**src/rtl/uart_mem_loader_pkg.sv**
```systemverilog
// Shared definitions for the UART memory loader.
// Contents: framing byte codes, payload decode widths, writer state encoding,
// and the decoded address/data word passed from the parser to the writer.
package loader_pkg;

  localparam logic [7:0] START_BYTE    = 8'hF5;
  localparam logic [7:0] STOP_BYTE     = 8'hFA;
  localparam logic [7:0] READ_OUT_BYTE = 8'hF6;

  localparam int unsigned ADDR_HALF_W   = 5;
  localparam int unsigned DATA_HALF_W   = 6;
  localparam int unsigned PAYLOAD_BYTES = 4;
  localparam int unsigned WORD_ADDR_W   = 2 * ADDR_HALF_W;
  localparam int unsigned WORD_DATA_W   = 2 * DATA_HALF_W;

  typedef enum logic [2:0] {
    CLEAR_A,
    CLEAR_DL,
    CLEAR_DU,
    IDLE,
    W_ADDR,
    W_DL,
    W_DU
  } wr_state_t;

  typedef struct packed {
    logic [WORD_ADDR_W-1:0] addr;
    logic [WORD_DATA_W-1:0] data;
  } mem_word_t;

endpackage

```
**src/rtl/uart_mem_loader_if.sv**
```systemverilog
// Byte-in / memory-bus-out signal bundle of the loader.
// master: loader side (consumes rx bytes, drives the memory bus).
// slave : environment side (uart_rx + memory mux).
interface uart_mem_loader_if #(
  parameter int unsigned ADDR_W = 10
);
  logic [7:0]        rx_data;
  logic              rx_valid;
  logic [ADDR_W-1:0] mem_addr_data;
  logic              mem_read_write;
  logic              mem_write_commit;
  logic              mem_own;

  modport master (
    input  rx_data, rx_valid,
    output mem_addr_data, mem_read_write, mem_write_commit, mem_own
  );

  modport slave (
    output rx_data, rx_valid,
    input  mem_addr_data, mem_read_write, mem_write_commit, mem_own
  );
endinterface

```
**src/rtl/uart_frame_parser.sv**
```systemverilog
// Host byte-stream parser: START, 4 payload bytes, STOP -> one decoded word.
// Ports: clk, rst_n; rx_data/rx_valid byte strobe in;
//        commit_c/word_c (combinational, valid in the STOP byte cycle);
//        frame_err (registered, sticky until next START); dump_req (one-cycle pulse).
module uart_frame_parser
  import loader_pkg::*;
(
  input  logic       clk,
  input  logic       rst_n,
  input  logic [7:0] rx_data,
  input  logic       rx_valid,
  output logic       commit_c,
  output mem_word_t  word_c,
  output logic       frame_err,
  output logic       dump_req
);

  logic                   in_frame;
  logic [2:0]             count;
  logic [ADDR_HALF_W-1:0] b0, b1;
  logic [DATA_HALF_W-1:0] b2, b3;

  // Only the low payload bits are ever kept, so decode is a plain concatenation.
  assign commit_c    = rx_valid && in_frame && (rx_data == STOP_BYTE)
                       && (count == 3'(PAYLOAD_BYTES));
  assign word_c.addr = {b0, b1};
  assign word_c.data = {b2, b3};

  always_ff @(posedge clk or negedge rst_n) begin
    if (!rst_n) begin
      in_frame  <= 1'b0;
      count     <= '0;
      b0        <= '0;
      b1        <= '0;
      b2        <= '0;
      b3        <= '0;
      frame_err <= 1'b0;
      dump_req  <= 1'b0;
    end else begin
      dump_req <= rx_valid && (rx_data == READ_OUT_BYTE);
      if (rx_valid) begin
        if (rx_data == START_BYTE) begin
          in_frame  <= 1'b1;
          count     <= '0;
          frame_err <= 1'b0;
        end else if (rx_data == READ_OUT_BYTE) begin
          // Dump requests are transparent to framing.
          in_frame <= in_frame;
        end else if (in_frame) begin
          if (rx_data == STOP_BYTE) begin
            in_frame <= 1'b0;
            if (count != 3'(PAYLOAD_BYTES)) frame_err <= 1'b1;
          end else if (count == 3'(PAYLOAD_BYTES)) begin
            // Too many payload bytes: drop the frame until the next START.
            in_frame  <= 1'b0;
            frame_err <= 1'b1;
          end else begin
            case (count)
              3'd0:    b0 <= rx_data[ADDR_HALF_W-1:0];
              3'd1:    b1 <= rx_data[ADDR_HALF_W-1:0];
              3'd2:    b2 <= rx_data[DATA_HALF_W-1:0];
              default: b3 <= rx_data[DATA_HALF_W-1:0];
            endcase
            count <= count + 3'd1;
          end
        end
      end
    end
  end

endmodule

```
**src/rtl/uart_mem_loader.sv**
```systemverilog
// UART-to-memory loader: parses host frames, buffers one decoded word in a
// pending slot and writes it through the 3-cycle memory write protocol while
// holding mem_own. Optionally sweeps the whole memory to zero after reset.
// Ports: clk, rst_n; bus (rx byte in, memory bus out);
//        dump_req, busy, frame_err, overrun, words_written status outputs.
module uart_mem_loader
  import loader_pkg::*;
#(
  parameter int unsigned ADDR_W         = 10,
  parameter int unsigned DATA_W         = 12,
  parameter int unsigned DEPTH          = 1024,
  parameter int unsigned CLEAR_ON_RESET = 1
) (
  input  logic                clk,
  input  logic                rst_n,
  uart_mem_loader_if.master   bus,
  output logic                dump_req,
  output logic                busy,
  output logic                frame_err,
  output logic                overrun,
  output logic [15:0]         words_written
);

  logic      commit_c;
  mem_word_t word_c;

  uart_frame_parser u_parser (
    .clk       (clk),
    .rst_n     (rst_n),
    .rx_data   (bus.rx_data),
    .rx_valid  (bus.rx_valid),
    .commit_c  (commit_c),
    .word_c    (word_c),
    .frame_err (frame_err),
    .dump_req  (dump_req)
  );

  wr_state_t         state, state_n;
  logic              sweep_req, sweep_req_n;
  logic [ADDR_W-1:0] clr_addr, clr_addr_n;
  logic [DATA_W-1:0] wr_data, wr_data_n;
  logic              pend_full, pend_full_n, pend_take;
  mem_word_t         pend, pend_n;
  logic              own_n, rw_n, commit_n, busy_n, overrun_n;
  logic [ADDR_W-1:0] bus_n;
  logic [15:0]       words_n;

  // Next state plus the bus values of that next state, so every output is a flop.
  always_comb begin
    state_n     = state;
    sweep_req_n = sweep_req;
    clr_addr_n  = clr_addr;
    wr_data_n   = wr_data;
    words_n     = words_written;
    pend_take   = 1'b0;
    own_n       = 1'b1;
    rw_n        = 1'b0;
    commit_n    = 1'b0;
    bus_n       = '0;

    case (state)
      IDLE: begin
        own_n = 1'b0;
        if (sweep_req) begin
          state_n     = CLEAR_A;
          sweep_req_n = 1'b0;
          clr_addr_n  = '0;
          own_n       = 1'b1;
          rw_n        = 1'b1;
        end else if (pend_full) begin
          state_n   = W_ADDR;
          pend_take = 1'b1;
          wr_data_n = DATA_W'(pend.data);
          own_n     = 1'b1;
          rw_n      = 1'b1;
          bus_n     = ADDR_W'(pend.addr);
        end
      end
      CLEAR_A: begin
        state_n = CLEAR_DL;
        rw_n    = 1'b1;
      end
      CLEAR_DL: begin
        state_n  = CLEAR_DU;
        commit_n = 1'b1;
      end
      CLEAR_DU: begin
        if (clr_addr == ADDR_W'(DEPTH - 1)) begin
          state_n = IDLE;
          own_n   = 1'b0;
        end else begin
          state_n    = CLEAR_A;
          clr_addr_n = clr_addr + ADDR_W'(1);
          rw_n       = 1'b1;
          bus_n      = clr_addr + ADDR_W'(1);
        end
      end
      W_ADDR: begin
        state_n = W_DL;
        rw_n    = 1'b1;
        bus_n   = ADDR_W'(wr_data[DATA_HALF_W-1:0]);
      end
      W_DL: begin
        state_n  = W_DU;
        commit_n = 1'b1;
        bus_n    = ADDR_W'(wr_data[DATA_W-1:DATA_HALF_W]);
      end
      W_DU: begin
        state_n = IDLE;
        own_n   = 1'b0;
        words_n = words_written + 16'd1;
      end
      default: begin
        state_n = IDLE;
        own_n   = 1'b0;
      end
    endcase

    // Pending slot: a commit may refill the slot on the same edge it drains.
    pend_n      = pend;
    pend_full_n = pend_full && !pend_take;
    overrun_n   = overrun;
    if (commit_c) begin
      if (!pend_full || pend_take) begin
        pend_n      = word_c;
        pend_full_n = 1'b1;
      end else begin
        overrun_n = 1'b1;
      end
    end

    busy_n = (state_n != IDLE) || pend_full_n;
  end

  // The sweep request is armed by reset so the first edge after release enters CLEAR_A.
  always_ff @(posedge clk or negedge rst_n) begin
    if (!rst_n) begin
      state                <= IDLE;
      sweep_req            <= (CLEAR_ON_RESET != 0);
      clr_addr             <= '0;
      wr_data              <= '0;
      pend_full            <= 1'b0;
      pend                 <= '0;
      overrun              <= 1'b0;
      busy                 <= 1'b0;
      words_written        <= '0;
      bus.mem_own          <= 1'b0;
      bus.mem_read_write   <= 1'b0;
      bus.mem_write_commit <= 1'b0;
      bus.mem_addr_data    <= '0;
    end else begin
      state                <= state_n;
      sweep_req            <= sweep_req_n;
      clr_addr             <= clr_addr_n;
      wr_data              <= wr_data_n;
      pend_full            <= pend_full_n;
      pend                 <= pend_n;
      overrun              <= overrun_n;
      busy                 <= busy_n;
      words_written        <= words_n;
      bus.mem_own          <= own_n;
      bus.mem_read_write   <= rw_n;
      bus.mem_write_commit <= commit_n;
      bus.mem_addr_data    <= bus_n;
    end
  end

endmodule

```
**src/flat_wrapper.sv**
```systemverilog
// flat-port wrapper written by rule: the top's interface ports become plain ports
module uart_mem_loader_flat import loader_pkg::*;
#(
  parameter int unsigned ADDR_W         = 10,
  parameter int unsigned DATA_W         = 12,
  parameter int unsigned DEPTH          = 1024,
  parameter int unsigned CLEAR_ON_RESET = 1
)
  (clk, rst_n, dump_req, busy, frame_err, overrun, words_written, bus_rx_data, bus_rx_valid, bus_mem_addr_data, bus_mem_read_write, bus_mem_write_commit, bus_mem_own);
  uart_mem_loader_if #(.ADDR_W(ADDR_W)) bus_i ();
  input  logic clk;
  input  logic rst_n;
  output logic dump_req;
  output logic busy;
  output logic frame_err;
  output logic overrun;
  output logic [15:0] words_written;
  input wire logic [$bits(bus_i.rx_data)-1:0] bus_rx_data;
  input wire logic [$bits(bus_i.rx_valid)-1:0] bus_rx_valid;
  output wire logic [$bits(bus_i.mem_addr_data)-1:0] bus_mem_addr_data;
  output wire logic [$bits(bus_i.mem_read_write)-1:0] bus_mem_read_write;
  output wire logic [$bits(bus_i.mem_write_commit)-1:0] bus_mem_write_commit;
  output wire logic [$bits(bus_i.mem_own)-1:0] bus_mem_own;
  assign bus_i.rx_data = bus_rx_data;
  assign bus_i.rx_valid = bus_rx_valid;
  assign bus_mem_addr_data = bus_i.mem_addr_data;
  assign bus_mem_read_write = bus_i.mem_read_write;
  assign bus_mem_write_commit = bus_i.mem_write_commit;
  assign bus_mem_own = bus_i.mem_own;
  uart_mem_loader #(.ADDR_W(ADDR_W), .DATA_W(DATA_W), .DEPTH(DEPTH), .CLEAR_ON_RESET(CLEAR_ON_RESET)) u_core (.clk(clk), .rst_n(rst_n), .bus(bus_i), .dump_req(dump_req), .busy(busy), .frame_err(frame_err), .overrun(overrun), .words_written(words_written));
endmodule
```
**config.mk**
```make
export PLATFORM = ihp-sg13g2
export DESIGN_NAME = uart_mem_loader_flat
export DESIGN_NICKNAME = d
export VERILOG_FILES = /design/src/rtl/uart_mem_loader_pkg.sv /design/src/rtl/uart_mem_loader_if.sv /design/src/rtl/uart_frame_parser.sv /design/src/rtl/uart_mem_loader.sv /design/src/flat_wrapper.sv
export SDC_FILE = /design/constraint.sdc
export NUM_CORES = 1
export LEC_CHECK = 0
export BUFFER_PORTS_ARGS = -buffer_cell sg13g2_buf_4
export CORE_ASPECT_RATIO = 1.75
export CORE_UTILIZATION = 40
export CTS_CLUSTER_DIAMETER = 60
export DETAILED_ROUTE_END_ITERATION = 10
export SETUP_SLACK_MARGIN = 0.5
export SLEW_MARGIN = 5
export SYNTH_ARGS = -nofsm -noshare
export SYNTH_HDL_FRONTEND = slang
export SYNTH_SLANG_ARGS = --single-unit
```
**constraint.sdc**
```tcl
create_clock -name clk -period 1.68 [get_ports clk]
set_input_delay 0.084 -clock clk [delete_from_list [all_inputs] [get_ports clk]]
set_output_delay 0.084 -clock clk [all_outputs]
set_load 0.005 [all_outputs]
```
==> impl_metrics.ini, run 1 <==
[worst_hold_path]
whs_path_depth = 3
hold_path.class = in -> reg
min_to = u_core.u_parser.b0[3]
min-delay-start = bus_rx_data[3]

[drt]
avgRoutedWirePerCell_um = 27.5
drc = 0
ant_nets = 0
routed_wl_um = 13800
viasPerCell = 6.39
drt_iter0_drc = 197
drt_pre_antenna_iters = 4
vias = 3209

[timing]
setup_tns_ns = 0
maxSlewViolCount = 0
worst_pin_slew_ns = 0.292
hold_violations = 0
rsz0062_at_grt = no
hold_ws_ns = 0.111
drv_fanout = 1
finClkSkew_ns = 0.00591
post-route-period-util_pct = 66.6
setup_viol = 0
period_needed_ns = 1.12
max-slew-margin-rel_pct = 88.4
max_freq_ghz = 0.894
setup_slack_ns = 0.561

[global_routing]
overflow = 0
grt_pass1_vias = 3197
grt_pass1_wl_um = 21700
antenna_found_initial = 0
grt_use_total_pct = 5.84
grt_max_degree = 17

[run_status]
violations = fanout limit
status = complete, but fails checks

[place]
dp.cells = 453
port_buffers = 43
hpwl_um = 10500
preCtsSetupSlack_ns = 0.283
place.gp.congestion = 0.478

[cells_and_area]
nFillCells = 1139
drive_above_1_share_pct = 19.1
diodes = 0
area_delta_synth_final_pct = 22.1
nets = 511
final_cells = 502

[yosys]
synth_top_area_cell = dfrbpq_1
synth.top_cell.area_share_pct = 61.3
ys_ff_latch = 108
synth_area_per_cell_sq_um = 22.4
ys.flop_type = dfrbpq_1
syn_area_sq_um = 8630
syn_nets = 397
synthTopCellsByArea = dfrbpq_1 (61%), mux2_1 (13%), xnor2_1 (3.0%)
yosysMostFrequentCell = dfrbpq_1
ys_top_cells_by_count = dfrbpq_1 (108), mux2_1 (62), nand2_1 (21), nand3_1 (21), o21ai_1 (21)
yosys_warnings = 1
synth_cells = 386
seq_area_frac_synth_pct = 61.3
ys_types = 31

[pwr]
power.leakage_uw = 0.754
power_density_nw_per_um2 = 627
ir_drop_v = 0.0113

[floorplan]
die_x_um = 146
fp.dieH_um = 229
taps = 0
ioPinCount = 44
design.core.area_sq_um = 21300
start_util_pct = 40.5
rows = 51
fp.dieArea_sq_um = 33500

[setup_path]
crit_type = reg -> reg
critPathCaptureType = flop
cp_top_family = simple AND/OR/NAND/NOR gates
crit_path_top_delay_cell = dfrbpq_2
rrSetupSlack_ns = 0.56
worstRegToRegCells = 6
crit_buf_inv = 2
slowest_delay_ns = 0.20
crit_required_ns = 1.86
path_cells = nor2b_2, a21oi_2, nor4_2, buf_8, buf_1, mux2_1
critical_path_peak_fanout = 5
reg2reg_to = u_core.pend[9]
worstPathArrival_ns = 1.30
cp-start-kind = flop
r2r_start = u_core.sweep_req

[clock_tree]
clk_latency_ns = 0.30
h-tree-depth = 4
path_clk_slew_ns = 0.03
cts_inserted_buffers = 17
cts_root_buf = buf_8
clockBufferDepth = 2
cts.sinks = 108
cts_tree = built

[job]
cap_viol_max_count = 0
## worst max-delay path by stage
stage	startpoint	endpoint	slack, ns	depth (start not counted)
CTS	u_core.u_parser.count[2]	u_core.u_parser.b2[3]	0.50	4
finish	u_core.sweep_req	u_core.pend[9]	0.56	6
floorplan	u_core.u_parser.in_frame	u_core.pend[12]	0.51	5
global placement	bus_rx_data[4]	u_core.pend[10]	0.31	6
global route	u_core.sweep_req	u_core.pend[9]	0.49	6
detailed placement	bus_rx_data[4]	u_core.pend[18]	0.28	6
## per-layer routing
layer	part of all wire (%)	track usage [%]	wire (um)
Metal2	58	16.8	8010
Metal4	3.6	0	498
Metal3	38	7.81	5290
Metal5	0	0	0
## layout by cell type (no fill, tap or decap), drive strengths merged, types with 4 or more instances in the layout
cell           n
o21ai         21
and2           6
a21oi         10
nor2b          6
dlygate4sd3    6
nand2         21
dfrbpq       108
and4           7
xnor2         18
a21o           8
a22oi          7
nand2b         4
inv           20
mux2          62
nor3           9
nand3         21
nand4         12
xor2           5
nor2           8
nor4           6
buf          125
## state kept, by name, summed over array words and instances (netlist names), 3 cells and up
| signal | cells |
|---|---|
| u_core.clr_addr | 10 |
| u_core.pend | 22 |
| u_core.u_parser.b2 | 6 |
| u_core.wr_data | 12 |
| u_core.u_parser.b0 | 5 |
| u_core.state | 3 |
| u_core.u_parser.b1 | 5 |
| u_core.u_parser.b3 | 6 |
| u_core.u_parser.count | 3 |
| u_core.words_written | 16 |
| u_core.bus.mem_addr_data | 10 |
## metrics by stage
step	power, uW	cell area, sq um	util [%]
2_1_floorplan	4320	8630	-
3_3_place_gp	4460	9380	44.1
3_5_place_dp	4480	9380	44.1
4_1_cts	6630	10300	48.6
5_1_grt	6810	10500	49.5
6_report	6600	10500	49.5
## logic make-up (layout without fill, tap and decap cells)
family                 Yosys count  count (layout)  share of synthesized area [%]
AO/OA/AOI/OAI                   48              48                           5.72
XOR/XNOR                        23              23                           3.87
buffers and inverters           35             151                           3.55
flip-flops                     108             108                           61.3
multiplexers                    62              62                           13.0
AND/OR/NAND/NOR                110             110                           12.5
## repair_timing
action	in CTS	in global routing
pin swaps	4	13
hold buffers	6	0
cloned	0	0
setup endpoints to repair	66	71
resized for setup	8	21
hold endpoints to repair	19	0
setup buffers	5	17
## report_power, final
part           internal [uW]  total [uW]  switching (uW)
sequential              3870        3990             116
clock                   1430        2130             697
combinational            272         490             218
## worst reg2reg max path, stage delays in order, from the launching register on
cell	delay, ns
dfrbpq_2	0.20
nor2b_2	0.14
a21oi_2	0.13
nor4_2	0.17
buf_8	0.12
buf_1	0.09
mux2_1	0.16
## final cells by class
type	instances	area [sq um]	area share (%)
Clock buffer	17	749	7.11
Clock inverter	4	21.8	0.207
Inverter	16	87.1	0.827
Multi-Input combinational cell	243	3070	29.1
Sequential cell	108	5310	50.4
Timing Repair Buffer	114	1300	12.3
Power figures use the tool's default switching activity.
==> run 2: changes to the inputs <==
Clock period 1.68 ns to 1.1 ns, I/O delays scaled along.
==> run 2 against run 1 <==
  * Sequential power rose by 53%
  * Count of clock-buffer cells in the layout is 10 higher
  * Clock skew decreased by 0.0018 ns
  * Highest routed layer unchanged
  * Core utilization is 9.5 points higher
  * Setup slack got worse by 0.53 ns
  * Register-to-register slack lost 0.53 ns
  * Critical path depth is the same
  * The flow still finishes with violations (fanout limit)
  * Worst hold slack got worse by 0.071 ns
  * Largest power group unchanged
  * Sequential share of layout area down 7.8 points
  * Global-route usage rose by 0.71 points
==> impl_metrics.ini, run 2 (synthesized netlist as in run 1, its figures left out) <==
[timing]
max-slew-margin-rel_pct = 90.5
maxSlewViolCount = 0
setup_tns_ns = 0
finClkSkew_ns = 0.00412
max_freq_ghz = 0.932
hold_ws_ns = 0.0400
rsz0062_at_grt = yes
setup_viol = 0
post-route-period-util_pct = 97.5
hold_violations = 0
drv_fanout = 1
period_needed_ns = 1.07
worst_pin_slew_ns = 0.239

[setup_path]
cp_top_family = buffers and inverters
crit_path_top_delay_cell = dfrbpq_2
path_cells = buf_8, nand2b_1, nor4_2, buf_8, buf_16, mux2_1
crit_top_cell = buf_8
crit_type = reg -> reg
cp-start-kind = flop
cp-startpoint = u_core.state[0]
crit_required_ns = 1.28
critical_path_peak_fanout = 8
r2r_start = u_core.state[0]
critPathCaptureType = flop
slowest_delay_ns = 0.20
crit_buf_inv = 3
worstPathArrival_ns = 1.25

[global_routing]
grt_use_total_pct = 6.55
grt_pass1_wl_um = 24300
grt_pass1_vias = 3579
use_metal4_pct = 0.140
metal3_usage_pct = 8.20
grt.busiest_layer = Metal2
antenna_found_initial = 0
overflow = 0
grt_max_degree = 17
grtUsagemetal2_pct = 19.4

[drt]
drc = 0
drt_pre_antenna_iters = 4
viasPerCell = 5.84
drt_iter0_drc = 199
avgRoutedWirePerCell_um = 25.5
routed_wl_um = 15600
vias = 3568
ant_nets = 0

[cells_and_area]
drive_above_1_share_pct = 35.2
area_delta_synth_final_pct = 45.5
final_common_cell = buf_1
reg_top3 = u_core.pend x22, u_core.words_written x16, u_core.wr_data x12
largest_register_ffs = 22
diodes = 0
top_register = u_core.pend
layout_common_cells = buf_1 (96), dfrbpq_1 (74), mux2_1 (62)
nFillCells = 1007
fin_util_pct = 59.0
nets = 610

[floorplan]
fp.dieArea_sq_um = 33500
fp.dieH_um = 229
taps = 0
design.core.area_sq_um = 21300
rows = 51
ioPinCount = 44
die_x_um = 146
start_util_pct = 40.5

[pwr]
power.leakage_uw = 0.679
ir_drop_v = 0.0185
power_density_nw_per_um2 = 861

[clock_tree]
cts_tree = built
h-tree-depth = 4
clockBufferDepth = 2
cts.sinks = 108
cts_inserted_buffers = 17
clk_latency_ns = 0.30
cts_root_buf = buf_8
path_clk_slew_ns = 0.03

[job]
cap_viol_max_count = 0

[place]
hpwl_um = 11100
port_buffers = 43
place.gp.congestion = 0.485

[worst_hold_path]
min-delay-start = bus_rx_valid
hold_path.class = in -> reg

[run_status]
status = complete, but fails checks
violations = fanout limit
==> run 2: timing repair <==
item	CTS	global route
pin swaps	36	29
endpoints found under the hold margin	18	0
setup endpoints to repair	140	140
resized for setup	120	55
hold buffers	6	0
setup buffers	60	20
==> run 2: area by class of cell <==
cell class	count	area [sq um]	share of cell area [%]
flip-flops and latches	108	5350	42.6
inverters	16	102	0.809
repair buffers	213	3060	24.4
multi-input cells	243	3190	25.4
clock inverters	4	21.8	0.173
clock buffers	27	822	6.55
==> run 2: power breakdown <==
part	internal [uW]	switching [uW]
Combinational	852	472
Clock	2290	1090
Sequential	5920	189
==> run 2: worst paths after layout <==
kind | endpoint | slack (ns) | cells past startpoint
setup / recovery | u_core.wr_data[9] | 0.03 | 6
hold / removal | u_core.u_parser.in_frame | 0.04 | 3
setup reg to reg | u_core.wr_data[9] | 0.03 | 6
hold reg to reg | u_core.words_written[0] | 0.29 | 1
max in group asynchronous | u_core.words_written[9] | 0.64 | 3
min in group asynchronous | u_core.pend[17] | 0.06 | 2
==> run 2: tightest hold or removal path, stage by stage <==
cell and delay [ns]:
buf_4 0.07, a22oi_1 0.08, o21ai_1 0.09
==> run 2: metal layers <==
layer / up-vias / wire length [um]
Metal1: 1905 / -
Metal2: 1574 / 9710
Metal3: 89 / 5410
Metal4: 0 / 477
Metal5: - / 0
==> run 2: metrics by stage <==
stage               cell area (sq um)  total power (uW)  worst slack, ns  cells
floorplan                        8790              6680          -0.0636    386
global placement                 9860              6910          -0.0357    494
detailed placement               9860              6950          -0.0679    494
CTS                             12000             10700          0.00262    591
global route                    12600             11200          -0.0486    611
finish                          12600             10800           0.0272    611
==> run 3: changes to the inputs <==
Settings changed: CTS_BUF_LIST set to sg13g2_buf_16.
==> run 3 against run 2 <==
  * The run still ends with fanout limit unresolved
  * Sequential share of layout area rose by 0.99 points
  * Fmax rose by 1.9%
  * Setup slack improved by 0.020 ns
  * Clock skew barely moved
  * Combinational power fell by 16%
  * Count of clock-buffer cells in the layout fell by 10
  * Sequential cell count did not move
  * Clock power barely moved
  * Critical path type unchanged
  * Largest power group unchanged
==> impl_metrics.ini, run 3 (synthesized netlist as in run 1, its figures left out) <==
[pwr]
p_sw_share_pct = 16.2
ir_drop_v = 0.0109
switchingPower_uw = 1720
p_int_uw = 8860
p_total_uw = 10600
p_clk_share_pct = 31.7
p_seq_share_pct = 57.8
comb_power_share_pct = 10.5
power_density_nw_per_um2 = 865
power.leakage_uw = 0.688

[cells_and_area]
seq_area_sq_um = 5340
top_register = u_core.pend
fin_util_pct = 57.5
drive_above_1_share_pct = 34.3
reg_top3 = u_core.pend x22, u_core.words_written x16, u_core.wr_data x12
largest_register_ffs = 22
final_cells = 598
final_common_cell = buf_1
diodes = 0
layout_common_cells = buf_1 (84), dfrbpq_1 (83), mux2_1 (62)
area_delta_synth_final_pct = 41.8
nFillCells = 1029
multi_input_area_sq_um = 3200
nets = 597

[global_routing]
grt_pass1_vias = 3553
overflow = 0
antenna_found_initial = 0
grt_pass1_wl_um = 23900
grt_max_degree = 17
grt_use_total_pct = 6.48

[clock_tree]
h-tree-depth = 4
cts-hold-fix-buffers = 0
cts_root_buf = buf_16
cts_tree = built
clk_latency_ns = 0.21
clockBufferDepth = 2
path_clk_slew_ns = 0.03
cts_inserted_buffers = 17
cts.sinks = 108

[drt]
ant_nets = 0
drc = 0
routed_wl_um = 15400
avgRoutedWirePerCell_um = 25.8
viasPerCell = 5.86
vias = 3507
drt_pre_antenna_iters = 4
drt_iter0_drc = 163

[timing]
setup_tns_ns = 0
max_freq_ghz = 0.950
post-route-period-util_pct = 95.7
rsz0062_at_grt = yes
maxSlewViolCount = 0
setup_viol = 0
drv_fanout = 1
max-slew-margin-rel_pct = 90.7
finClkSkew_ns = 0.00435
hold_violations = 0
worst_pin_slew_ns = 0.234
period_needed_ns = 1.05
hold_ws_ns = 0.0292

[setup_path]
cp-start-kind = flop
crit_type = reg -> reg
critPathCaptureType = flop
critical_path_peak_fanout = 3
crit_required_ns = 1.20
worstPathArrival_ns = 1.15

[run_status]
status = complete, but fails checks
violations = fanout limit

[job]
cap_viol_max_count = 0

[floorplan]
design.core.area_sq_um = 21300
ioPinCount = 44
fp.dieH_um = 229
start_util_pct = 40.5
taps = 0
die_x_um = 146
fp.dieArea_sq_um = 33500
rows = 51

[place]
port_buffers = 43
place.gp.congestion = 0.485
dp.cells = 494
hpwl_um = 11100

[worst_hold_path]
hold_path.class = in -> reg
run 3: cell count changes in the layout (fill, tap and decap cells not counted), moves of 3 or more:
| cell | previous run | this run |
|---|---|---|
| buf_1 | 96 | 84 |
| buf_4 | 18 | 36 |
| dlygate4sd3_1 | 6 | 0 |
| inv_1 | 18 | 28 |
| dfrbpq_1 | 74 | 83 |
| buf_8 | 60 | 38 |
| buf_2 | 36 | 33 |
| dfrbpq_2 | 34 | 25 |
run 3: path summary, 6_finish.rpt:
path / start / depth (start not counted) / endpoint / slack [ns]
hold / removal: bus_rx_valid / 2 / u_core.u_parser.dump_req / 0.03
max in group asynchronous: rst_n / 3 / u_core.words_written[9] / 0.55
min in group asynchronous: rst_n / 1 / u_core.u_parser.b3[5] / 0.06
setup reg to reg: u_core.clr_addr[7] / 5 / u_core.clr_addr[5] / 0.05
setup / recovery: u_core.clr_addr[7] / 5 / u_core.clr_addr[5] / 0.05
hold reg to reg: u_core.words_written[0] / 1 / u_core.words_written[0] / 0.28
run 3: per-layer routing:
layer / vias to the layer above / wire length (um) / GRT usage (%) / part of all wire (%)
Metal1: 1880 / - / - / -
Metal2: 1512 / 9050 / 18.7 / 59
Metal3: 115 / 5420 / 8.27 / 35
Metal4: 0 / 977 / 0.378 / 6.3
Metal5: - / 0 / 0 / 0
run 3: what timing repair did:
action	4_1_cts	5_1_grt
endpoints found under the hold margin	0	0
gates resized for setup	110	43
pin swaps	40	24
setup endpoints to repair	122	119
setup buffers	50	23
run 3: cell type report:
cell class	count	share of cell area, %
Inverter	16	0.919
Sequential cell	108	43.6
Timing Repair Buffer	200	22.4
Clock inverter	14	0.623
Multi-Input combinational cell	243	26.2
Clock buffer	17	6.30
run 3: power groups by stage:
| stage | registers (uW) | clock network [uW] | logic [uW] |
|---|---|---|---|
| after floorplan | 6060 | 0 | 618 |
| after global placement | 6160 | 0 | 747 |
| after detailed placement | 6170 | 0 | 777 |
| after CTS | 6140 | 3420 | 971 |
| after global routing | 6160 | 3560 | 1200 |
| final | 6120 | 3360 | 1110 |
run 3: stage by stage:
| stage | area, sq um | setup WS (ns) |
|---|---|---|
| finish | 12200 | 0.0472 |
| global route | 12200 | -0.0313 |
| CTS | 11700 | 0.0162 |
| detailed placement | 9860 | -0.0679 |
| global placement | 9860 | -0.0357 |
| floorplan | 8790 | -0.0636 |
run 3: worst max-delay path, stage by stage, from the launching register on:
cell and delay, ns:
dfrbpq_1 0.19, nand4_1 0.17, nor3_2 0.19, buf_1 0.12, a21o_1 0.15, a21o_1 0.12
